`src/rtl/dl_slp_pkg.sv`:
```
// Shared types and constants for the dual-slope ADC sequencer.
package dl_slp_pkg;

   typedef enum logic [2:0] {
      IDLE,
      RST,
      SAMPLE,
      RUNUP,
      RDOWN,
      DONE
   } state_t;

   localparam int SYNC_STAGES = 2;

   function automatic int unsigned cnt_max(input int unsigned w);
      return (32'd1 << w) - 32'd1;
   endfunction

endpackage

```
`src/rtl/dl_slp_sync.sv`:
```
// Multi-flop synchroniser for a single asynchronous level; clears to 0 on reset.
module dl_slp_sync #(
   parameter int STAGES = 2
) (
   input  logic clk,
   input  logic rst,
   input  logic d,
   output logic q
);

   logic [STAGES-1:0] ff;

   always_ff @(posedge clk) begin
      if (rst) ff <= '0;
      else     ff <= {ff[STAGES-2:0], d};
   end

   assign q = ff[STAGES-1];

endmodule

```
`src/rtl/dl_slp_ctrl.sv`:
```
// Dual-slope ADC sequencer: integrator reset, sample, fixed run-up, counted run-down.
//
//  state  | meaning
//  -------+------------------------------------------------------------
//  IDLE   | waiting for conv_req; integrator held in reset
//  RST    | integrator reset for RST_CYCLES cycles
//  SAMPLE | one-cycle start pulse; first run-up cycle (cycle 0)
//  RUNUP  | integrate input for the remaining RUNUP_CYCLES-1 cycles
//  RDOWN  | integrate -VREF, count until comparator trips or saturation
//  DONE   | one-cycle result_valid; integrator back in reset
module dl_slp_ctrl
   import dl_slp_pkg::*;
#(
   parameter int RUNUP_CYCLES = 256,
   parameter int CNT_W        = 10,
   parameter int RST_CYCLES   = 4
) (
   input  logic             clk,
   input  logic             rst,
   input  logic             conv_req,
   input  logic             abort,
   input  logic             cmp_out,
   output logic             start,
   output logic             integrator_sel,
   output logic             integrator_rstn,
   output logic             busy,
   output logic [CNT_W-1:0] result,
   output logic             result_valid,
   output logic             overrange,
   output logic             neg_input
);

   localparam int TMR_SPAN = (RUNUP_CYCLES > RST_CYCLES) ? RUNUP_CYCLES : RST_CYCLES;
   localparam int TMR_W    = $clog2(TMR_SPAN + 1);

   localparam logic [CNT_W-1:0] CNT_MAX  = CNT_W'(cnt_max(CNT_W));
   localparam logic [TMR_W-1:0] TMR_RST  = TMR_W'(RST_CYCLES - 1);
   localparam logic [TMR_W-1:0] TMR_RUN  = TMR_W'(RUNUP_CYCLES - 2);

   state_t           state_q, state_d;
   logic [TMR_W-1:0] tmr_q, tmr_d;
   logic [CNT_W-1:0] cnt_q, cnt_d;
   logic [CNT_W-1:0] result_d;
   logic             ov_d, neg_d;
   logic             start_d, sel_d, rstn_d, busy_d, valid_d;
   logic             cmp_s;

   dl_slp_sync #(.STAGES(SYNC_STAGES)) u_cmp_sync (
      .clk (clk),
      .rst (rst),
      .d   (cmp_out),
      .q   (cmp_s)
   );

   always_comb begin
      state_d  = state_q;
      tmr_d    = tmr_q;
      cnt_d    = cnt_q;
      result_d = result;
      ov_d     = overrange;
      neg_d    = neg_input;

      unique case (state_q)
         IDLE: begin
            if (conv_req) begin
               state_d = RST;
               tmr_d   = TMR_RST;
               ov_d    = 1'b0;
               neg_d   = 1'b0;
            end
         end
         RST: begin
            if (tmr_q == '0) state_d = SAMPLE;
            else             tmr_d   = tmr_q - 1'b1;
         end
         SAMPLE: begin
            state_d = RUNUP;
            tmr_d   = TMR_RUN;
         end
         RUNUP: begin
            if (tmr_q == '0) begin
               state_d = RDOWN;
               cnt_d   = '0;
            end else begin
               tmr_d = tmr_q - 1'b1;
            end
         end
         RDOWN: begin
            // comparator already tripped on the first cycle means the input was negative
            if (cmp_s) begin
               state_d = DONE;
               if (cnt_q == '0) begin
                  neg_d    = 1'b1;
                  result_d = '0;
               end else begin
                  result_d = cnt_q;
               end
            end else if (cnt_q == CNT_MAX) begin
               state_d  = DONE;
               result_d = CNT_MAX;
               ov_d     = 1'b1;
            end else begin
               cnt_d = cnt_q + 1'b1;
            end
         end
         DONE:    state_d = IDLE;
         default: state_d = IDLE;
      endcase

      if (abort) begin
         state_d  = IDLE;
         tmr_d    = '0;
         cnt_d    = '0;
         result_d = result;
         ov_d     = 1'b0;
         neg_d    = 1'b0;
      end

      // outputs decoded from the next state so they change with the state register
      start_d = (state_d == SAMPLE);
      sel_d   = (state_d == SAMPLE) || (state_d == RUNUP);
      rstn_d  = (state_d == SAMPLE) || (state_d == RUNUP) || (state_d == RDOWN);
      busy_d  = (state_d != IDLE);
      valid_d = (state_d == DONE);
   end

   always_ff @(posedge clk) begin
      if (rst) begin
         state_q         <= IDLE;
         tmr_q           <= '0;
         cnt_q           <= '0;
         result          <= '0;
         overrange       <= 1'b0;
         neg_input       <= 1'b0;
         start           <= 1'b0;
         integrator_sel  <= 1'b0;
         integrator_rstn <= 1'b0;
         busy            <= 1'b0;
         result_valid    <= 1'b0;
      end else begin
         state_q         <= state_d;
         tmr_q           <= tmr_d;
         cnt_q           <= cnt_d;
         result          <= result_d;
         overrange       <= ov_d;
         neg_input       <= neg_d;
         start           <= start_d;
         integrator_sel  <= sel_d;
         integrator_rstn <= rstn_d;
         busy            <= busy_d;
         result_valid    <= valid_d;
      end
   end

endmodule

```
`config.mk`:
```
export PLATFORM = asap7
export DESIGN_NAME = dl_slp_ctrl
export DESIGN_NICKNAME = d
export VERILOG_FILES = /design/src/rtl/dl_slp_pkg.sv /design/src/rtl/dl_slp_sync.sv /design/src/rtl/dl_slp_ctrl.sv
export SDC_FILE = /design/constraint.sdc
export NUM_CORES = 1
export LEC_CHECK = 0
export BUFFER_PORTS_ARGS = -buffer_cell BUFx2_ASAP7_75t_R
export CAP_MARGIN = 0
export CORE_ASPECT_RATIO = 1.75
export CORE_MARGIN = 1
export CORE_UTILIZATION = 60
export CORNER = TC
export CTS_BUF_LIST = BUFx16f_ASAP7_75t_R
export CTS_CLUSTER_DIAMETER = 5
export DETAILED_ROUTE_END_ITERATION = 12
export PLACE_DENSITY = 0.82
export SLEW_MARGIN = 0
export SYNTH_ARGS = -nofsm -noshare
export SYNTH_HDL_FRONTEND = slang
export SYNTH_SLANG_ARGS = --single-unit
export TNS_END_PERCENT = 5
```
`constraint.sdc`:
```
# times in ps, capacitances in fF
create_clock -name clk -period 658 [get_ports clk]
set_clock_uncertainty 20 [all_clocks]
set_input_delay 0 -clock clk [delete_from_list [all_inputs] [get_ports clk]]
set_output_delay 0 -clock clk [all_outputs]
set_load 10 [all_outputs]
```
`asap7_excerpts/config.mk`:
```
# Some lines of asap7/config.mk
# A value set with ?= is a default, which the design's own settings replace.
export DONT_USE_CELLS          = *x1p*_ASAP7* *xp*_ASAP7*
export DONT_USE_CELLS          += SDF* ICG*
export PLACE_DENSITY ?= 0.60
export MIN_ROUTING_LAYER       ?= M2
export MIN_CLK_ROUTING_LAYER   ?= M4
export MAX_ROUTING_LAYER       ?= M7
```
`asap7_excerpts/tech.lef`:
```
# Some lines of asap7/lef/asap7_tech_1x_201209.lef
LAYER M2
  TYPE ROUTING ;
  DIRECTION HORIZONTAL ;
  WIDTH 0.018 ;
  PITCH 0.045 0.036 ;
END M2
LAYER M3
  TYPE ROUTING ;
  DIRECTION VERTICAL ;
  PITCH 0.036 ;
  WIDTH 0.018 ;
END M3
LAYER M4
  TYPE ROUTING ;
  DIRECTION HORIZONTAL ;
  PITCH 0.048 ;
  WIDTH 0.024 ;
END M4
LAYER M5
  TYPE ROUTING ;
  DIRECTION VERTICAL ;
  PITCH 0.048 ;
  WIDTH 0.024 ;
END M5
LAYER M6
  TYPE ROUTING ;
  DIRECTION HORIZONTAL ;
  PITCH 0.064 ;
  WIDTH 0.032 ;
END M6
LAYER M7
  TYPE ROUTING ;
  DIRECTION VERTICAL ;
  PITCH 0.064 ;
  WIDTH 0.032 ;
  TYPE ROUTING ;
  DIRECTION VERTICAL ;
END M7
# Some lines of asap7/lef/asap7sc7p5t_28_R_1x_220121a.lef
SITE asap7sc7p5t
  CLASS CORE ;
  SIZE 0.054 BY 0.270 ;
END asap7sc7p5t
```
`asap7_excerpts/setRC.tcl`:
```
# Some lines of asap7/setRC.tcl
# Resistance in kohm and capacitance in fF, per um of wire. Final timing uses extracted values instead.
set_layer_rc -layer M2 -resistance 4.62311E-02 -capacitance 1.84542E-01
set_layer_rc -layer M3 -resistance 3.63251E-02 -capacitance 1.53955E-01
set_layer_rc -layer M4 -resistance 2.03083E-02 -capacitance 1.89434E-01
set_layer_rc -layer M5 -resistance 1.93005E-02 -capacitance 1.71593E-01
set_layer_rc -layer M6 -resistance 1.18619E-02 -capacitance 1.76146E-01
set_layer_rc -layer M7 -resistance 1.25311E-02 -capacitance 1.47030E-01
set_wire_rc -signal -resistance 3.23151E-02 -capacitance 1.73323E-01
set_wire_rc -clock -resistance 5.13971E-02 -capacitance 1.44549E-01
```
`asap7_excerpts/cells.lib`:
```
/* Excerpt of the cell library that the flow read, with its values unchanged. Cells: for some kinds
   of gate, the type with the most total area after synthesis (run 1). It also covers part of the
   worst setup path after synthesis (run 1). Delay tables are given for some arcs of that path, cut
   to the rows and columns near its slews and loads. Of an arc's conditions, only those that set its
   delay on the path are kept. The other tables are samples, cut to their first index points. Units
   and nominal conditions, the same in each file, are given once. Everything else is left out. */
/* asap7/lib/NLDM/asap7sc7p5t_AO_RVT_TT_nldm_211120.lib.gz */
library (asap7sc7p5t_AO_RVT_TT_nldm_211120) {
  delay_model : table_lookup;
  capacitive_load_unit (1,ff);
  leakage_power_unit : "1pW";
  time_unit : "1ps";
  voltage_unit : "1V";
  nom_temperature : 25;
  nom_voltage : 0.7;
  operating_conditions (PVT_0P7V_25C) {
    process : 1;
    temperature : 25;
    voltage : 0.7;
  }
  lu_table_template (delay_template_7x7_x1) {
    variable_1 : input_net_transition;
    variable_2 : total_output_net_capacitance;
  }
  cell (AO32x1_ASAP7_75t_R) {
    area : 0.11664;
    pin (Y) {
      direction : output;
      function : "(A1 * A2 * A3) + (B1 * B2)";
      timing () {
        related_pin : "A3";
        timing_sense : positive_unate;
        timing_type : combinational;
        when : "(A1 * A2 * B1 * !B2)";
        cell_rise (delay_template_7x7_x1) {
          index_1 ("10, 20, 40, 80");
          index_2 ("0.72, 1.44, 2.88");
          values ( \
            "24.0355, 27.7982, 34.2898", \
            "25.7983, 29.5538, 36.0521", \
            "28.7988, 32.5942, 39.1622", \
            "33.3005, 37.2153, 43.8717" \
          );
        }
      }
    }
    pin (A1) {
      direction : input;
      capacitance : 0.502399;
    }
    pin (A2) {
      direction : input;
      capacitance : 0.416872;
    }
    pin (A3) {
      direction : input;
      capacitance : 0.465327;
    }
    pin (B1) {
      direction : input;
      capacitance : 0.443051;
    }
    pin (B2) {
      direction : input;
      capacitance : 0.401133;
    }
  }
}
/* asap7/lib/NLDM/asap7sc7p5t_INVBUF_RVT_TT_nldm_220122.lib.gz */
library (asap7sc7p5t_INVBUF_RVT_TT_nldm_211120) {
  lu_table_template (delay_template_7x7_x1) {
    variable_1 : input_net_transition;
    variable_2 : total_output_net_capacitance;
  }
  cell (BUFx3_ASAP7_75t_R) {
    area : 0.08748;
    pin (Y) {
      direction : output;
      function : "A";
      timing () {
        related_pin : "A";
        timing_sense : positive_unate;
        timing_type : combinational;
        cell_rise (delay_template_7x7_x1) {
          index_1 ("20, 40");
          index_2 ("5.76, 11.52, 23.04");
          values ( \
            "26.961, 34.7612, 50.1283", \
            "32.3295, 40.228, 55.5787" \
          );
        }
      }
    }
    pin (A) {
      direction : input;
      capacitance : 0.62959;
    }
  }
  cell (INVx1_ASAP7_75t_R) {
    area : 0.04374;
    leakage_power () {
      value : 51.1588;
    }
    pin (Y) {
      direction : output;
      function : "!A";
    }
    pin (A) {
      direction : input;
      capacitance : 0.619928;
    }
  }
}
/* asap7/lib/NLDM/asap7sc7p5t_OA_RVT_TT_nldm_211120.lib.gz */
library (asap7sc7p5t_OA_RVT_TT_nldm_211120) {
  cell (OA211x2_ASAP7_75t_R) {
    area : 0.11664;
    leakage_power () {
      value : 158.446;
    }
    pin (Y) {
      direction : output;
      function : "(A1 * B * C) + (A2 * B * C)";
    }
    pin (A1) {
      direction : input;
      capacitance : 0.488092;
    }
    pin (A2) {
      direction : input;
      capacitance : 0.516908;
    }
    pin (B) {
      direction : input;
      capacitance : 0.393812;
    }
    pin (C) {
      direction : input;
      capacitance : 0.404454;
    }
  }
}
/* asap7/lib/NLDM/asap7sc7p5t_SEQ_RVT_TT_nldm_220123.lib */
library (asap7sc7p5t_SEQ_RVT_TT_nldm_220123) {
  lu_table_template (delay_template_7x7) {
    variable_1 : input_net_transition;
    variable_2 : total_output_net_capacitance;
  }
  power_lut_template (passive_power_template_7x1) {
    variable_1 : input_transition_time;
  }
  cell (DFFHQNx1_ASAP7_75t_R) {
    area : 0.2916;
    leakage_power () {
      value : 229.737;
    }
    pin (QN) {
      direction : output;
      function : "IQN";
      timing () {
        related_pin : "CLK";
        timing_sense : non_unate;
        timing_type : rising_edge;
        cell_rise (delay_template_7x7) {
          index_1 ("5, 10");
          index_2 ("2.88, 5.76");
          values ( \
            "59.6949, 73.0025", \
            "61.4278, 74.7336" \
          );
        }
      }
    }
    pin (CLK) {
      direction : input;
      capacitance : 0.474736;
      internal_power () {
        when : "(!D * !QN)";
        fall_power (passive_power_template_7x1) {
          index_1 ("5, 10, 20");
          values ( \
            "0.573837, 0.570405, 0.564506" \
          );
        }
      }
    }
    pin (D) {
      direction : input;
      capacitance : 0.558822;
    }
    ff (IQN,IQNN) {
      clocked_on : "CLK";
      next_state : "!D";
    }
  }
}
/* asap7/lib/NLDM/asap7sc7p5t_SIMPLE_RVT_TT_nldm_211120.lib.gz */
library (asap7sc7p5t_SIMPLE_RVT_TT_nldm_211120) {
  lu_table_template (delay_template_7x7_x1) {
    variable_1 : input_net_transition;
    variable_2 : total_output_net_capacitance;
  }
  cell (AND5x1_ASAP7_75t_R) {
    area : 0.11664;
    pin (Y) {
      direction : output;
      function : "(A * B * C * D * E)";
      timing () {
        related_pin : "E";
        timing_sense : positive_unate;
        timing_type : combinational;
        cell_rise (delay_template_7x7_x1) {
          index_1 ("10, 20, 40");
          index_2 ("5.76, 11.52");
          values ( \
            "61.6169, 85.1596", \
            "63.2084, 86.7433", \
            "65.7611, 89.3145" \
          );
        }
      }
    }
    pin (A) {
      direction : input;
      capacitance : 0.515454;
    }
    pin (B) {
      direction : input;
      capacitance : 0.467662;
    }
    pin (C) {
      direction : input;
      capacitance : 0.466734;
    }
    pin (D) {
      direction : input;
      capacitance : 0.468173;
    }
    pin (E) {
      direction : input;
      capacitance : 0.505024;
    }
  }
}
```
After elaboration in Yosys (flattened, before gate mapping)
Index checks and enable logic that the tools add are counted.
- add/subtract/negate cells: 2
- bitwise gates (word level): 1
- multiplexer cells: 24
- reductions and logical operators: 17
- equal/unequal tests: 17
- operators with widths (operator ; number):
    $mux W10 ; 6
    $pmux W9 S3 ; 1
    $pmux W10 S2 ; 1
    $mux W3 ; 6
    $mux W9 ; 2
    $pmux W3 S5 ; 1
    $ne A2 B2 Y1 const B ; 7
    $eq A3 B2 Y1 const B ; 4
    $reduce_and A4 Y1 ; 3
    $add A10 B1 Y10 const B ; 1
    $eq A10 B10 Y1 const B ; 1
    $logic_not A10 Y1 ; 1
    $eq A3 B3 Y1 const B ; 3
    $logic_not A9 Y1 ; 1
    $sub A9 B1 Y9 const B ; 1
    $reduce_and A3 Y1 ; 2
    $reduce_bool A2 Y1 ; 3
    $reduce_bool A3 Y1 ; 2
    $mux W1 ; 5
    $pmux W1 S2 ; 2
    $reduce_or A2 Y1 ; 2
    $eq A3 B1 Y1 const B ; 1
    $logic_not A3 Y1 ; 1
    $logic_or A1 B1 Y1 ; 2
    2 further kinds ; 2
- word-level logic and storage cells: 73
- register bits after elaboration: 41
- input bits: 5
- output and inout port bits: 17

Longest topological paths before layout
Gate-level depths: netlist (run 1).
- word-level depth: 8
- depth in mapped cells: 7
- gate-level depth less buffers: 5

Hierarchy
Synthesis (run 1) repeated with hierarchy kept, for this count alone.
- cells, all modules: 221
- area, all modules: 29.758 um^2
- modules (own cells, without submodules) (module ; cells an instance ; seq. area each (um^2) ; area each (um^2) ; instances):
    dl_slp_ctrl ; 215 ; 11.081 ; 28.839 ; 1
    dl_slp_sync ; 6 ; 0.583 ; 0.919 ; 1

Least setup slack after synthesis (run 1)
OpenSTA, ideal clock, no wires.
- path type: register -> register
- start: reg tmr_q[1]
- end: reg tmr_q[3]
- setup time: 19.5 ps
- stages on the path, launching flop included: 7
- data arrival time: 271.0 ps
- slack: 347.5 ps
- required time: 618.5 ps
- period minus slack after synthesis: 310.5 ps
- cells stage by stage: DFFHQNx1 AND5x2 AND5x1 OR3x1 BUFx3 AO32x1 AO21x1
- cells in the longest elaborated chain, start to end: 3
- ends and longest elaborated chain (what ; line ; source):
    start, declared ; dl_slp_ctrl.sv:41 ; logic [TMR_W-1:0] tmr_q, tmr_d;
    start signal, assigned ; dl_slp_ctrl.sv:142 ; tmr_q <= tmr_d;
    $sub A9 B1 Y9 / $logic_not A9 Y1 (equally long branches) ; n/a ;
    $mux W9 / $ne A2 B2 Y1 (equally long branches) ; n/a ;
    $pmux W9 S3 / $reduce_and A3 Y1 (equally long branches) ; n/a ;
Parallel ways exist; a longest one is shown, timed or not. The select of a mux whose other input is x is not followed.
A chain may end at the register's enable or synchronous reset.

Final worst setup path (run 1)
- start: reg u_cmp_sync.ff[1]
- end: reg cnt_q[9]
- cells in the longest elaborated chain, start to end: 2
- ends and longest elaborated chain (what ; line ; source):
    start, declared ; dl_slp_sync.sv:11 ; logic [STAGES-1:0] ff;
    start signal, assigned ; dl_slp_sync.sv:15 ; else ff <= {ff[STAGES-2:0], d};
    $ne A2 B2 Y1 (no line) ; n/a ;
    $reduce_and A4 Y1 (no line) ; n/a ;
    end signal, assigned ; dl_slp_ctrl.sv:143 ; cnt_q <= cnt_d;
    end, declared ; dl_slp_ctrl.sv:42 ; logic [CNT_W-1:0] cnt_q, cnt_d;
No other way between the ends.

Use of the excerpt's cells after synthesis (run 1)
- instances and area (library cell ; number ; total area (um^2)):
    DFFHQNx1 ; 40 ; 11.664
    INVx1 ; 45 ; 1.968
    OA211x2 ; 12 ; 1.400
    AO32x1 ; 6 ; 0.700
    AND5x1 ; 2 ; 0.233
    BUFx3 ; 2 ; 0.175
    types not in the excerpt (28) ; 129 ; 13.516
    all cells ; 236 ; 29.656

Worst setup path after synthesis (run 1), arc by arc
OpenSTA, ideal clock, no wires.
- path type: register -> register
- clock arrival at the launching flip-flop: 0.0 ps
- arcs (library cell ; pins ; edge in and out ; input slew (ps) ; fanout ; output load (fF) ; arc delay (ps) ; output arrival (ps)):
    DFFHQNx1 ; CLK->QN ; rise->rise ; 0.0 ; 5 ; 4.28 ; 64.4 ; 64.4
    AND5x2 ; B->Y ; rise->rise ; 48.6 ; 9 ; 5.87 ; 54.9 ; 119.3
    AND5x1 ; E->Y ; rise->rise ; 35.9 ; 3 ; 2.45 ; 51.7 ; 171.0
    OR3x1 ; B->Y ; rise->rise ; 31.4 ; 4 ; 2.31 ; 27.6 ; 198.6
    BUFx3 ; A->Y ; rise->rise ; 23.6 ; 10 ; 6.13 ; 28.4 ; 227.1
    AO32x1 ; A3->Y ; rise->rise ; 22.3 ; 1 ; 0.57 ; 25.4 ; 252.4
    AO21x1 ; A2->Y ; rise->rise ; 13.3 ; 1 ; 0.56 ; 18.6 ; 271.0
- data arrival time: 271.0 ps
- required time: 618.5 ps
- slack: 347.5 ps

==> out/metrics.json, run 1 <==
{
  "syn-num-nets": 241,
  "relSlewSlack_pct": 68.1,
  "place.gp.congestion": 0.532,
  "drt-vias-per-instance": 6.52,
  "numClockSinks": 40,
  "drv_cap": 0,
  "final-max-slew-violation-count": 0,
  "clock_insertion_delay_at_the_later_pin_of_the_skew_report_ps": 40,
  "final_area_um2": 34.9,
  "cellInternalPower_w": 0.000145,
  "synth-seq-cells": 40,
  "final_core_utilization_pct": 72.6,
  "run_status": "completed",
  "cts_inserted_buffers": 5,
  "switching_power_total_w": 0.0000397,
  "holdPathStages": 3,
  "grt_start_max_net_pins": 15,
  "final_layout_size_suffix_gt1_share_pct": 32.8,
  "synthFlopType": "DFFHQNx1_ASAP7_75t_R",
  "min_path_type": "input pin to flop",
  "syn_area_per_cell_um2": 0.126,
  "power.density_mw_per_mm2": 5280,
  "setup_viol": 0,
  "num-nets-final": 267,
  "synth.yosys.warnings": 1,
  "cts.repair.resized": 0,
  "horizontal_extent_of_the_die_um": 7.31,
  "power_frac_comb_pct": 8.8,
  "drc_errors_left": 0,
  "crit-reg2reg-capture": "cnt_q[9]$_SDFFE_PP0P_",
  "grt_pass1_wl_um": 906,
  "detailroute.via_count": 2150,
  "drt_iter0_drc": 20,
  "holdWs_ps": 2.46,
  "layout-area-overhead-vs-synth_pct": 17.7,
  "antenna_left": 0,
  "port_bufs": 21,
  "die_height_um": 11.3,
  "max_freq_mhz": 2940,
  "netlist_top_cells_count": "INVx1_ASAP7_75t_R, DFFHQNx1_ASAP7_75t_R, AO21x1_ASAP7_75t_R, AND3x1_ASAP7_75t_R, AND2x2_ASAP7_75t_R",
  "design.portCount": 22,
  "synth_largest_type_area_fraction_pct": 39.3,
  "final_min_period_over_clock_period_pct": 51.6,
  "power.leakage_nw": 32.1,
  "path_max_fanout": 14,
  "synth_cell_types": 34,
  "worst-endpoint-arrival_ps": 344,
  "core_area_um2": 48.1,
  "syn_inst": 236,
  "synth.top_cells.by_area": "DFFHQNx1_ASAP7_75t_R, INVx1_ASAP7_75t_R, OA211x2_ASAP7_75t_R",
  "synthMostInstantiatedCell": "INVx1_ASAP7_75t_R",
  "r2r_setup_slack_ps": 318,
  "grt-ovfl-total": 0,
  "synth_top_area_cell": "DFFHQNx1_ASAP7_75t_R",
  "wl_um": 552,
  "critPathCaptureType": "flop",
  "first_pass_iters": 4,
  "number_of_rows_created_at_floorplan": 34,
  "insertedDiodeCount": 0,
  "number_of_global_route_vias_before_repair": 2111,
  "hold_start": "abort",
  "clkTransAtPathRegs_ps": 11,
  "worst_ep_required_time_ps": 662,
  "overall_die_area_um2": 82.6,
  "async_reset_ff_share_pct": 0,
  "final.setup.tns_ps": 0,
  "start_kind": "flop",
  "clockRootBuffer": "BUFx16f_ASAP7_75t_R",
  "ff_to_ff_start": "u_cmp_sync.ff[1]$_SDFF_PP0_",
  "final_hpwl_from_detailed_placement_um": 418,
  "synth.yosys.seq_area_share_pct": 39.3,
  "grt.total_usage_pct": 8.65,
  "power.share.switching_pct": 21.6,
  "tightestPinTransition_ps": 102,
  "crit_type": "flop to flop",
  "worstRegToRegCells": 5,
  "h-tree-depth": 2,
  "max-clock-path-buffers": 2,
  "hold_end": "result[1]$_SDFFE_PP0P_",
  "clockPowerShare_pct": 49.9,
  "tritoncts": "built",
  "postPlaceCellArea_um2": 32.3,
  "initial_utilization_pct": 61.7,
  "ir_drop_mv": 4.13,
  "power.share.sequential_pct": 41.3,
  "drt-wirelength-per-cell_um": 1.67,
  "syn_area_um2": 29.7,
  "unrepaired_setup_endpoints_after_global_routing": "no",
  "minimum_clock_period_ps": 340,
  "timing_hold_violations_final": 0
}
==> registers in the layout, summed over array words and instances, names as in the netlist <==
signal and flops:
cnt_q 10, result 10, tmr_q 9, state_q 3
u_cmp_sync.ff 2, busy 1, integrator_rstn 1, neg_input 1
overrange 1, result_valid 1, start 1
==> worst max-delay path by stage <==
stage	from	endpoint	slack, ps	cells past startpoint
4_1_cts	u_cmp_sync.ff[1]$_SDFF_PP0_	cnt_q[9]$_SDFFE_PP0P_	321	5
5_1_grt	u_cmp_sync.ff[1]$_SDFF_PP0_	cnt_q[9]$_SDFFE_PP0P_	309	5
6_report	u_cmp_sync.ff[1]$_SDFF_PP0_	cnt_q[9]$_SDFFE_PP0P_	318	5
2_1_floorplan	tmr_q[1]$_SDFFE_PP0P_	tmr_q[3]$_SDFFE_PP0P_	348	6
3_3_place_gp	u_cmp_sync.ff[1]$_SDFF_PP0_	cnt_q[9]$_SDFFE_PP0P_	319	5
3_5_place_dp	u_cmp_sync.ff[1]$_SDFF_PP0_	cnt_q[9]$_SDFFE_PP0P_	319	5
==> critical path: stages (launching register included) <==
cell	delay, ps
DFFHQNx1_ASAP7_75t_R	92
INVx1_ASAP7_75t_R	47
OR3x1_ASAP7_75t_R	42
OA33x2_ASAP7_75t_R	51
OR5x1_ASAP7_75t_R	55
AOI211x1_ASAP7_75t_R	16
==> cell families (layout without fill, tap and decap cells) <==
family | after synthesis | in the layout | share of synthesized area (%)
AO/OA/AOI/OAI | 56 | 56 | 22.3
XOR/XNOR | 4 | 4 | 2.16
buffers and inverters | 56 | 82 | 9.69
flip-flops | 40 | 40 | 39.3
AND/OR/NAND/NOR | 80 | 80 | 26.5
==> power groups by stage <==
stage,logic [W],registers [W],clock network (W)
6_report,0.0000163,0.0000761,0.0000919
5_1_grt,0.0000171,0.0000761,0.0000947
4_1_cts,0.0000162,0.0000761,0.0000924
3_5_place_dp,0.0000153,0.0000778,0
3_3_place_gp,0.0000152,0.0000778,0
2_1_floorplan,0.0000147,0.0000770,0
==> layout make-up <==
cell class	count	area [um2]
clock buffer	6	1.92
clock inverter	1	0.0583
fill	225	13.2
inverter	45	1.97
multi-input combinational	140	15.1
sequential	40	11.7
tap	68	1.98
timing repair buffer	30	2.19
==> placed cells by master (no fill, tap or decap), types with 3 or more instances in the layout <==
cell type,synthesis,layout
OR4x1_ASAP7_75t_R,10,10
OR3x1_ASAP7_75t_R,7,7
AND2x2_ASAP7_75t_R,13,13
AOI211x1_ASAP7_75t_R,4,4
OA21x2_ASAP7_75t_R,6,6
INVx1_ASAP7_75t_R,45,45
OA211x2_ASAP7_75t_R,12,12
AO32x1_ASAP7_75t_R,6,6
AOI21x1_ASAP7_75t_R,5,5
AND4x1_ASAP7_75t_R,4,4
NOR2x1_ASAP7_75t_R,11,11
NAND2x1_ASAP7_75t_R,5,5
OR2x2_ASAP7_75t_R,5,5
AND3x1_ASAP7_75t_R,14,14
OR5x1_ASAP7_75t_R,3,3
BUFx16f_ASAP7_75t_R,0,6
BUFx2_ASAP7_75t_R,8,30
DFFHQNx1_ASAP7_75t_R,40,40
XNOR2x2_ASAP7_75t_R,4,4
AO21x1_ASAP7_75t_R,15,15
==> metal layers <==
layer	vias up	wire, um	GRT usage [%]
M5	0	13	2.29
M4	16	37	2.41
M6	0	0	0
M7	-	0	0
M3	111	325	21.2
M2	1149	175	15.2
M1	874	-	-
==> through the flow <==
step           total power, W  worst slack, ps  instances
4_1_cts              0.000185              321        330
3_5_place_dp        0.0000931              319        314
6_report             0.000184              318        330
3_3_place_gp        0.0000930              319        314
2_1_floorplan       0.0000917              348        236
5_1_grt              0.000188              309        330
==> repair_timing <==
action | CTS | global route
hold buffers | 9 | 0
setup buffers | 0 | 0
hold endpoints to repair | 9 | 0
Note: power is estimated with default switching activity, not from simulation.
==> run 2: changes to the inputs <==
--- a/config.mk
+++ b/config.mk
@@ -9,12 +9,12 @@
 export CAP_MARGIN = 0
 export CORE_ASPECT_RATIO = 1.75
 export CORE_MARGIN = 1
-export CORE_UTILIZATION = 60
+export CORE_UTILIZATION = 59
 export CORNER = TC
 export CTS_BUF_LIST = BUFx16f_ASAP7_75t_R
 export CTS_CLUSTER_DIAMETER = 5
 export DETAILED_ROUTE_END_ITERATION = 12
-export PLACE_DENSITY = 0.82
+export PLACE_DENSITY = 0.81
 export SLEW_MARGIN = 0
 export SYNTH_ARGS = -nofsm -noshare
 export SYNTH_HDL_FRONTEND = slang
==> constraint.sdc (replaced) <==
# times in ps, capacitances in fF
create_clock -name clk -period 315 [get_ports clk]
set_clock_uncertainty 20 [all_clocks]
set_input_delay 0 -clock clk [delete_from_list [all_inputs] [get_ports clk]]
set_output_delay 0 -clock clk [all_outputs]
set_load 10 [all_outputs]
==> run 2 against run 1 <==
Against the previous run: routed wire length up 7.1%; global-route usage up 0.54 points; via count up 4.5%; flip-flop and latch count unchanged; utilization up 2.8 points.
==> out/metrics.json, run 2 (synthesis gave the netlist of run 1 again) <==
{
  "most_used_cells_in_the_layout_excluding_fill_and_tap_cells": "INVx1_ASAP7_75t_R, DFFHQNx1_ASAP7_75t_R, BUFx2_ASAP7_75t_R, BUFx3_ASAP7_75t_R, AO21x1_ASAP7_75t_R",
  "cellInternalPower": {"value": 0.000286, "unit": "W", "change": "+98%"},
  "numClockSinks": {"value": 40, "change": "unchanged"},
  "num-nets-final": {"value": 287, "change": "+7.5%"},
  "run_status": "completed",
  "tightestPinTransition": {"value": 77.7, "unit": "ps", "change": "-24.4 ps"},
  "biggestRegsByFlops": "cnt_q: 10 flops, result: 10 flops, tmr_q: 9 flops",
  "grt-ovfl-total": {"value": 0, "change": "unchanged"},
  "drt-vias-per-instance": {"value": 6.40, "change": "-1.7%"},
  "final-max-slew-violation-count": {"value": 0, "change": "unchanged"},
  "clockRootBuffer": "BUFx16f_ASAP7_75t_R",
  "fillerInstances": {"value": 224, "change": "-0.44%"},
  "grt_start_max_net_pins": {"value": 15, "change": "unchanged"},
  "cts_inserted_buffers": {"value": 5, "change": "unchanged"},
  "unrepaired_setup_endpoints_after_global_routing": "no",
  "detailroute.via_count": {"value": 2247, "change": "+4.5%"},
  "design.portCount": {"value": 22, "change": "unchanged"},
  "initial_utilization": {"value": 61.0, "unit": "%", "change": "-0.63 points"},
  "final_min_period_over_clock_period": {"value": 96.3, "unit": "%", "change": "+45 points"},
  "number_of_rows_created_at_floorplan": {"value": 34, "change": "unchanged"},
  "power.share.switching": {"value": 24.1, "unit": "%", "change": "+2.5 points"},
  "final_layout_size_suffix_gt1_share": {"value": 38.2, "unit": "%", "change": "+5.3 points"},
  "setup_viol": {"value": 0, "change": "unchanged"},
  "ir_drop": {"value": 6.88, "unit": "mV", "change": "+67%"},
  "power.density": {"value": 10300, "unit": "mW/mm2", "change": "+95%"},
  "insertedDiodeCount": {"value": 0, "change": "unchanged"},
  "power.share.sequential": {"value": 41.7, "unit": "%", "change": "+0.4 points"},
  "max-clock-path-buffers": {"value": 2, "change": "unchanged"},
  "first_pass_iters": {"value": 2, "change": "-2"},
  "final_common_cell": "INVx1_ASAP7_75t_R",
  "switching_power_total": {"value": 0.0000908, "unit": "W", "change": "+130%"},
  "final_hpwl_from_detailed_placement": {"value": 451, "unit": "um", "change": "+8.0%"},
  "grt.total_usage": {"value": 9.18, "unit": "%", "change": "+0.54 points"},
  "place.detailed.instances": {"value": 334, "change": "+6.4%"},
  "layout-area-overhead-vs-synth_pct": 23.5,
  "cts_post_setup_buffers_inserted": {"value": 0, "change": "unchanged"},
  "relSlewSlack": {"value": 75.7, "unit": "%", "change": "+7.6 points"},
  "timing_hold_violations_final": {"value": 0, "change": "unchanged"},
  "drt_iter0_drc": {"value": 42, "change": "+110%"},
  "drv_cap": {"value": 0, "change": "unchanged"},
  "grt_pass1_wl": {"value": 966, "unit": "um", "change": "+6.6%"},
  "horizontal_extent_of_the_die": {"value": 7.36, "unit": "um", "change": "+0.62%"},
  "worst-endpoint-arrival": {"value": 308, "unit": "ps", "change": "-36 ps"},
  "clock_insertion_delay_at_the_later_pin_of_the_skew_report": {"value": 41, "unit": "ps", "change": "about the same"},
  "worst_ep_required_time": {"value": 319, "unit": "ps", "change": "-343 ps"},
  "max_freq": {"value": 3300, "unit": "MHz", "change": "+12%"},
  "die_height": {"value": 11.4, "unit": "um", "change": "+0.69%"},
  "antenna_left": {"value": 0, "change": "unchanged"},
  "drc_errors_left": {"value": 0, "change": "unchanged"},
  "stdcell_count": {"value": 351, "change": "+6.4%"},
  "power_frac_comb": {"value": 10.0, "unit": "%", "change": "+1.2 points"},
  "path_max_fanout": {"value": 8, "change": "-6"},
  "critPathCaptureType": "flop",
  "overall_die_area": {"value": 83.7, "unit": "um2", "change": "+1.3%"},
  "final.setup.tns": {"value": 0, "unit": "ps", "change": "unchanged"},
  "port_bufs": {"value": 21, "change": "unchanged"},
  "wl": {"value": 591, "unit": "um", "change": "+7.1%"},
  "crit_type": "flop to flop",
  "core_area": {"value": 48.6, "unit": "um2", "change": "+1.0%"},
  "clockPowerShare": {"value": 48.3, "unit": "%", "change": "-1.6 points"},
  "clkTransAtPathRegs": {"value": 12, "unit": "ps", "change": "about the same"},
  "h-tree-depth": {"value": 2, "change": "unchanged"},
  "number_of_global_route_vias_before_repair": {"value": 2252, "change": "+6.7%"},
  "minimum_clock_period": {"value": 303, "unit": "ps", "change": "-36.2 ps"},
  "place.gp.congestion": {"value": 0.516, "change": "-3.2%"},
  "power.leakage": {"value": 36.0, "unit": "nW", "change": "+12%"},
  "drt-wirelength-per-cell": {"value": 1.68, "unit": "um", "change": "+0.66%"},
  "min_path_type": "input pin to flop",
  "tritoncts": "built",
  "start_kind": "flop"
}
[run 2: changes by cell type in the layout (fill, tap and decap cells not counted), sizes merged]
cell	change
INV	+2
BUF	+19
[run 2: timing repair]
action / CTS / global route
hold buffers: 9 / 0
hold endpoints to repair: 10 / 0
setup endpoints to repair: 0 / 5
resized for setup: 0 / 1
[run 2: final cells by class]
class	instances	area (um2)	share of cell area (%)
multi-input cells	140	15.1	41.3
flip-flops and latches	40	11.7	31.8
repair buffers	50	3.99	10.9
well taps	68	1.98	5.41
inverters	45	1.97	5.37
clock buffers	5	1.60	4.38
clock inverters	3	0.277	0.756
[run 2: power by group through the flow]
stage               clock [W]  combinational [W]  sequential, W
CTS                  0.000183          0.0000373       0.000158
finish               0.000182          0.0000376       0.000157
global route         0.000187          0.0000391       0.000158
global placement            0          0.0000351       0.000161
floorplan                   0          0.0000307       0.000161
detailed placement          0          0.0000354       0.000161
[run 2: layer usage]
layer / GRT usage [%] / vias up / wire length, um
M1: - / 915 / -
M6: 0 / 0 / 0
M7: 0 / - / 0
M3: 22.6 / 107 / 349
M4: 2.18 / 20 / 30
M5: 2.52 / 0 / 17
M2: 16.2 / 1205 / 193
[run 2: path summary, 6_finish.rpt]
check | from | endpoint | cells past startpoint | slack (ps)
min | abort | result[9]$_SDFFE_PP0P_ | 3 | 2
min reg2reg | u_cmp_sync.ff[0]$_SDFF_PP0_ | u_cmp_sync.ff[1]$_SDFF_PP0_ | 1 | 30
max | state_q[0]$_SDFF_PP0_ | cnt_q[9]$_SDFFE_PP0P_ | 5 | 12
max reg2reg | state_q[0]$_SDFF_PP0_ | cnt_q[9]$_SDFFE_PP0P_ | 5 | 12
[run 2: metrics by stage]
step | hold slack (ps) | utilization, % | power [W] | cell area (um2) | setup WS [ps]
floorplan | -14.0 | - | 0.000191 | 29.7 | 4.54
global placement | 2.60 | 70.1 | 0.000196 | 34.1 | 6.45
detailed placement | 3.69 | 70.1 | 0.000197 | 34.1 | 1.81
CTS | 2.26 | 75.4 | 0.000378 | 36.6 | 7.03
global route | 5.77 | 75.4 | 0.000383 | 36.6 | 8.00
finish | 2.15 | 75.4 | 0.000377 | 36.6 | 11.5
[run 2: worst max-delay path, stage by stage, from the launching register on]
cell and delay (ps):
DFFHQNx1_ASAP7_75t_R 76, AND2x2_ASAP7_75t_R 45, AO21x1_ASAP7_75t_R 25, OA33x2_ASAP7_75t_R 46, OR5x1_ASAP7_75t_R 56, AOI211x1_ASAP7_75t_R 17
==> run 3: changes to the inputs <==
--- a/config.mk
+++ b/config.mk
@@ -14,7 +14,7 @@
 export CTS_BUF_LIST = BUFx16f_ASAP7_75t_R
 export CTS_CLUSTER_DIAMETER = 5
 export DETAILED_ROUTE_END_ITERATION = 12
-export PLACE_DENSITY = 0.81
+export PLACE_DENSITY_LB_ADDON = 0.08
 export SLEW_MARGIN = 0
 export SYNTH_ARGS = -nofsm -noshare
 export SYNTH_HDL_FRONTEND = slang
==> run 3 against run 2 <==
Against the previous run: via count shrank 1.1%; critical path type unchanged; combinational power grew 2%; design area shrank 0.80%; largest cell class unchanged; utilization shrank 0.60 points; sequential power is essentially flat.
==> out/metrics.json, run 3 (synthesis gave the netlist of run 1 again) <==
{
  "min_path_type": "input pin to flop",
  "drc_errors_left": {"value": 0, "change": "unchanged"},
  "initial_utilization": {"value": 61.0, "unit": "%", "change": "unchanged"},
  "stdcell_count": {"value": 350, "change": "-0.28%"},
  "insertedDiodeCount": {"value": 0, "change": "unchanged"},
  "setup_viol": {"value": 0, "change": "unchanged"},
  "final_layout_size_suffix_gt1_share": {"value": 36.9, "unit": "%", "change": "-1.3 points"},
  "clockRootBuffer": "BUFx16f_ASAP7_75t_R",
  "design.portCount": {"value": 22, "change": "unchanged"},
  "worst-endpoint-arrival": {"value": 305, "unit": "ps", "change": "-3 ps"},
  "tightestPinTransition": {"value": 95.9, "unit": "ps", "change": "+18.2 ps"},
  "power_frac_comb": {"value": 10.5, "unit": "%", "change": "+0.5 points"},
  "worstSetupStartpoint": "cnt_q[2]$_SDFFE_PP0P_",
  "max_freq": {"value": 3320, "unit": "MHz", "change": "+0.87%"},
  "drv_cap": {"value": 0, "change": "unchanged"},
  "switching_power_total": {"value": 0.0000825, "unit": "W", "change": "-9.1%"},
  "antenna_left": {"value": 0, "change": "unchanged"},
  "unrepaired_setup_endpoints_after_global_routing": "no",
  "die_height": {"value": 11.4, "unit": "um", "change": "unchanged"},
  "cellInternalPower": {"value": 0.000284, "unit": "W", "change": "-0.89%"},
  "final_common_cell": "INVx1_ASAP7_75t_R",
  "crit-reg2reg-capture": "cnt_q[9]$_SDFFE_PP0P_",
  "power.leakage": {"value": 35.3, "unit": "nW", "change": "-2.2%"},
  "ir_drop": {"value": 9.09, "unit": "mV", "change": "+32%"},
  "first_pass_iters": {"value": 2, "change": "unchanged"},
  "timing_hold_violations_final": {"value": 0, "change": "unchanged"},
  "detailroute.via_count": {"value": 2222, "change": "-1.1%"},
  "most_used_cells_in_the_layout_excluding_fill_and_tap_cells": "INVx1_ASAP7_75t_R, DFFHQNx1_ASAP7_75t_R, BUFx2_ASAP7_75t_R, BUFx3_ASAP7_75t_R, AO21x1_ASAP7_75t_R",
  "start_kind": "flop",
  "hold_end": "result[9]$_SDFFE_PP0P_",
  "worstRegToRegCells": {"value": 5, "change": "unchanged"},
  "port_bufs": {"value": 21, "change": "unchanged"},
  "horizontal_extent_of_the_die": {"value": 7.36, "unit": "um", "change": "unchanged"},
  "biggestRegsByFlops": "cnt_q: 10 flops, result: 10 flops, tmr_q: 9 flops",
  "drt-vias-per-instance": {"value": 6.35, "change": "-0.83%"},
  "clock_insertion_delay_at_the_later_pin_of_the_skew_report": {"value": 40, "unit": "ps", "change": "about the same"},
  "final_core_utilization": {"value": 74.8, "unit": "%", "change": "-0.60 points"},
  "layout_setup_ws": {"value": 14.2, "unit": "ps", "change": "+2.63 ps"},
  "grt-ovfl-total": {"value": 0, "change": "unchanged"},
  "h-tree-depth": {"value": 2, "change": "unchanged"},
  "grt_start_max_net_pins": {"value": 14, "change": "-1"},
  "number_of_global_route_vias_before_repair": {"value": 2182, "change": "-3.1%"},
  "final-max-slew-violation-count": {"value": 0, "change": "unchanged"},
  "power.share.switching": {"value": 22.5, "unit": "%", "change": "-1.5 points"},
  "layout-area-overhead-vs-synth_pct": 22.5,
  "drt-wirelength-per-cell": {"value": 1.66, "unit": "um", "change": "-1.6%"},
  "clockPowerShare": {"value": 46.5, "unit": "%", "change": "-1.8 points"},
  "path_max_fanout": {"value": 5, "change": "-3"},
  "cts_inserted_buffers": {"value": 5, "change": "unchanged"},
  "final_area": {"value": 36.3, "unit": "um2", "change": "-0.80%"},
  "grt_pass1_wl": {"value": 932, "unit": "um", "change": "-3.5%"},
  "cts.repair.resized": {"value": 0, "change": "unchanged"},
  "postPlaceCellArea": {"value": 33.9, "unit": "um2", "change": "-0.43%"},
  "final.setup.tns": {"value": 0, "unit": "ps", "change": "unchanged"},
  "num-nets-final": {"value": 286, "change": "-0.35%"},
  "hold_start": "abort",
  "drt_iter0_drc": {"value": 41, "change": "-2.4%"},
  "wl": {"value": 580, "unit": "um", "change": "-1.9%"},
  "number_of_rows_created_at_floorplan": {"value": 34, "change": "unchanged"},
  "worst_ep_required_time": {"value": 319, "unit": "ps", "change": "about the same"},
  "pre_cts_slack": {"value": 13.7, "unit": "ps", "change": "+11.9 ps"},
  "r2r_setup_slack": {"value": 14, "unit": "ps", "change": "+3 ps"},
  "max-clock-path-buffers": {"value": 2, "change": "unchanged"},
  "core_area": {"value": 48.6, "unit": "um2", "change": "unchanged"},
  "crit_type": "flop to flop",
  "power.density": {"value": 10100, "unit": "mW/mm2", "change": "-2.1%"},
  "power.share.sequential": {"value": 43.1, "unit": "%", "change": "+1.4 points"},
  "critPathCaptureType": "flop",
  "minimum_clock_period": {"value": 301, "unit": "ps", "change": "-2.63 ps"},
  "numClockSinks": {"value": 40, "change": "unchanged"},
  "holdPathStages": {"value": 3, "change": "unchanged"},
  "run_status": "completed",
  "clkTransAtPathRegs": {"value": 11, "unit": "ps", "change": "about the same"},
  "final_min_period_over_clock_period": {"value": 95.5, "unit": "%", "change": "-0.83 points"},
  "final_hpwl_from_detailed_placement": {"value": 449, "unit": "um", "change": "-0.53%"},
  "place.detailed.instances": {"value": 333, "change": "-0.30%"},
  "tritoncts": "built",
  "overall_die_area": {"value": 83.7, "unit": "um2", "change": "unchanged"},
  "grt.total_usage": {"value": 8.96, "unit": "%", "change": "-0.22 points"},
  "place.gp.congestion": {"value": 0.527, "change": "+2.3%"},
  "relSlewSlack": {"value": 70.0, "unit": "%", "change": "-5.7 points"},
  "ff_to_ff_start": "cnt_q[2]$_SDFFE_PP0P_"
}
-- run 3: changes by cell type in the layout (fill, tap and decap cells not counted) --
cell	change
INVx2_ASAP7_75t_R	+1
OR3x2_ASAP7_75t_R	-1
INVx5_ASAP7_75t_R	-2
INVx3_ASAP7_75t_R	-1
OR3x1_ASAP7_75t_R	+1
INVx1_ASAP7_75t_R	+2
BUFx6f_ASAP7_75t_R	-1
-- run 3: worst max-delay path, stage by stage, from the launching register on --
cell and delay [ps]:
DFFHQNx1_ASAP7_75t_R 59, OR5x1_ASAP7_75t_R 63, AO21x1_ASAP7_75t_R 27, OA33x2_ASAP7_75t_R 45, OR5x1_ASAP7_75t_R 54, AOI211x1_ASAP7_75t_R 16
-- run 3: final cells by class --
type                    instances  area [um2]
well taps                      68        1.98
multi-input cells             140        15.1
clock buffers                   5        1.60
flip-flops and latches         40        11.7
fillers                       264        12.2
repair buffers                 49        3.85
clock inverters                 3       0.146
inverters                      45        1.97
-- run 3: how the worst max path moves through the flow --
stage                                  endpoint  slack (ps)  depth (start not counted)
final                     cnt_q[9]$_SDFFE_PP0P_          14                          5
after global routing      cnt_q[9]$_SDFFE_PP0P_           9                          5
after CTS                 cnt_q[9]$_SDFFE_PP0P_          15                          5
after detailed placement  cnt_q[9]$_SDFFE_PP0P_          14                          5
after global placement    cnt_q[9]$_SDFFE_PP0P_          17                          5
after floorplan           tmr_q[3]$_SDFFE_PP0P_           5                          6
-- run 3: power by group through the flow --
stage          Combinational [W]  Clock [W]  Sequential [W]
2_1_floorplan          0.0000307          0        0.000161
3_3_place_gp           0.0000362          0        0.000161
3_5_place_dp           0.0000363          0        0.000161
4_1_cts                0.0000382   0.000171        0.000158
5_1_grt                0.0000401   0.000175        0.000158
6_report               0.0000384   0.000170        0.000158
-- run 3: per-layer routing --
metal	share of wire (%)	wire length [um]	global-route usage, %
M7	0	0	0
M6	0	0	0
M5	2.4	14	2.37
M4	5.7	33	2.02
M3	60	347	22.5
M2	32	185	15.5
-- run 3: through the flow --
step,total power [W],hold WS [ps]
detailed placement,0.000198,3.10
finish,0.000366,3.83
floorplan,0.000191,-14.0
global placement,0.000197,2.56
CTS,0.000367,3.31
global route,0.000373,6.16
-- run 3: timing repair --
| item | in CTS | in global routing |
|---|---|---|
| setup buffers | 0 | 0 |
| hold buffers | 9 | 0 |
| hold endpoints to repair | 10 | 0 |
| setup endpoints to repair | 0 | 0 |
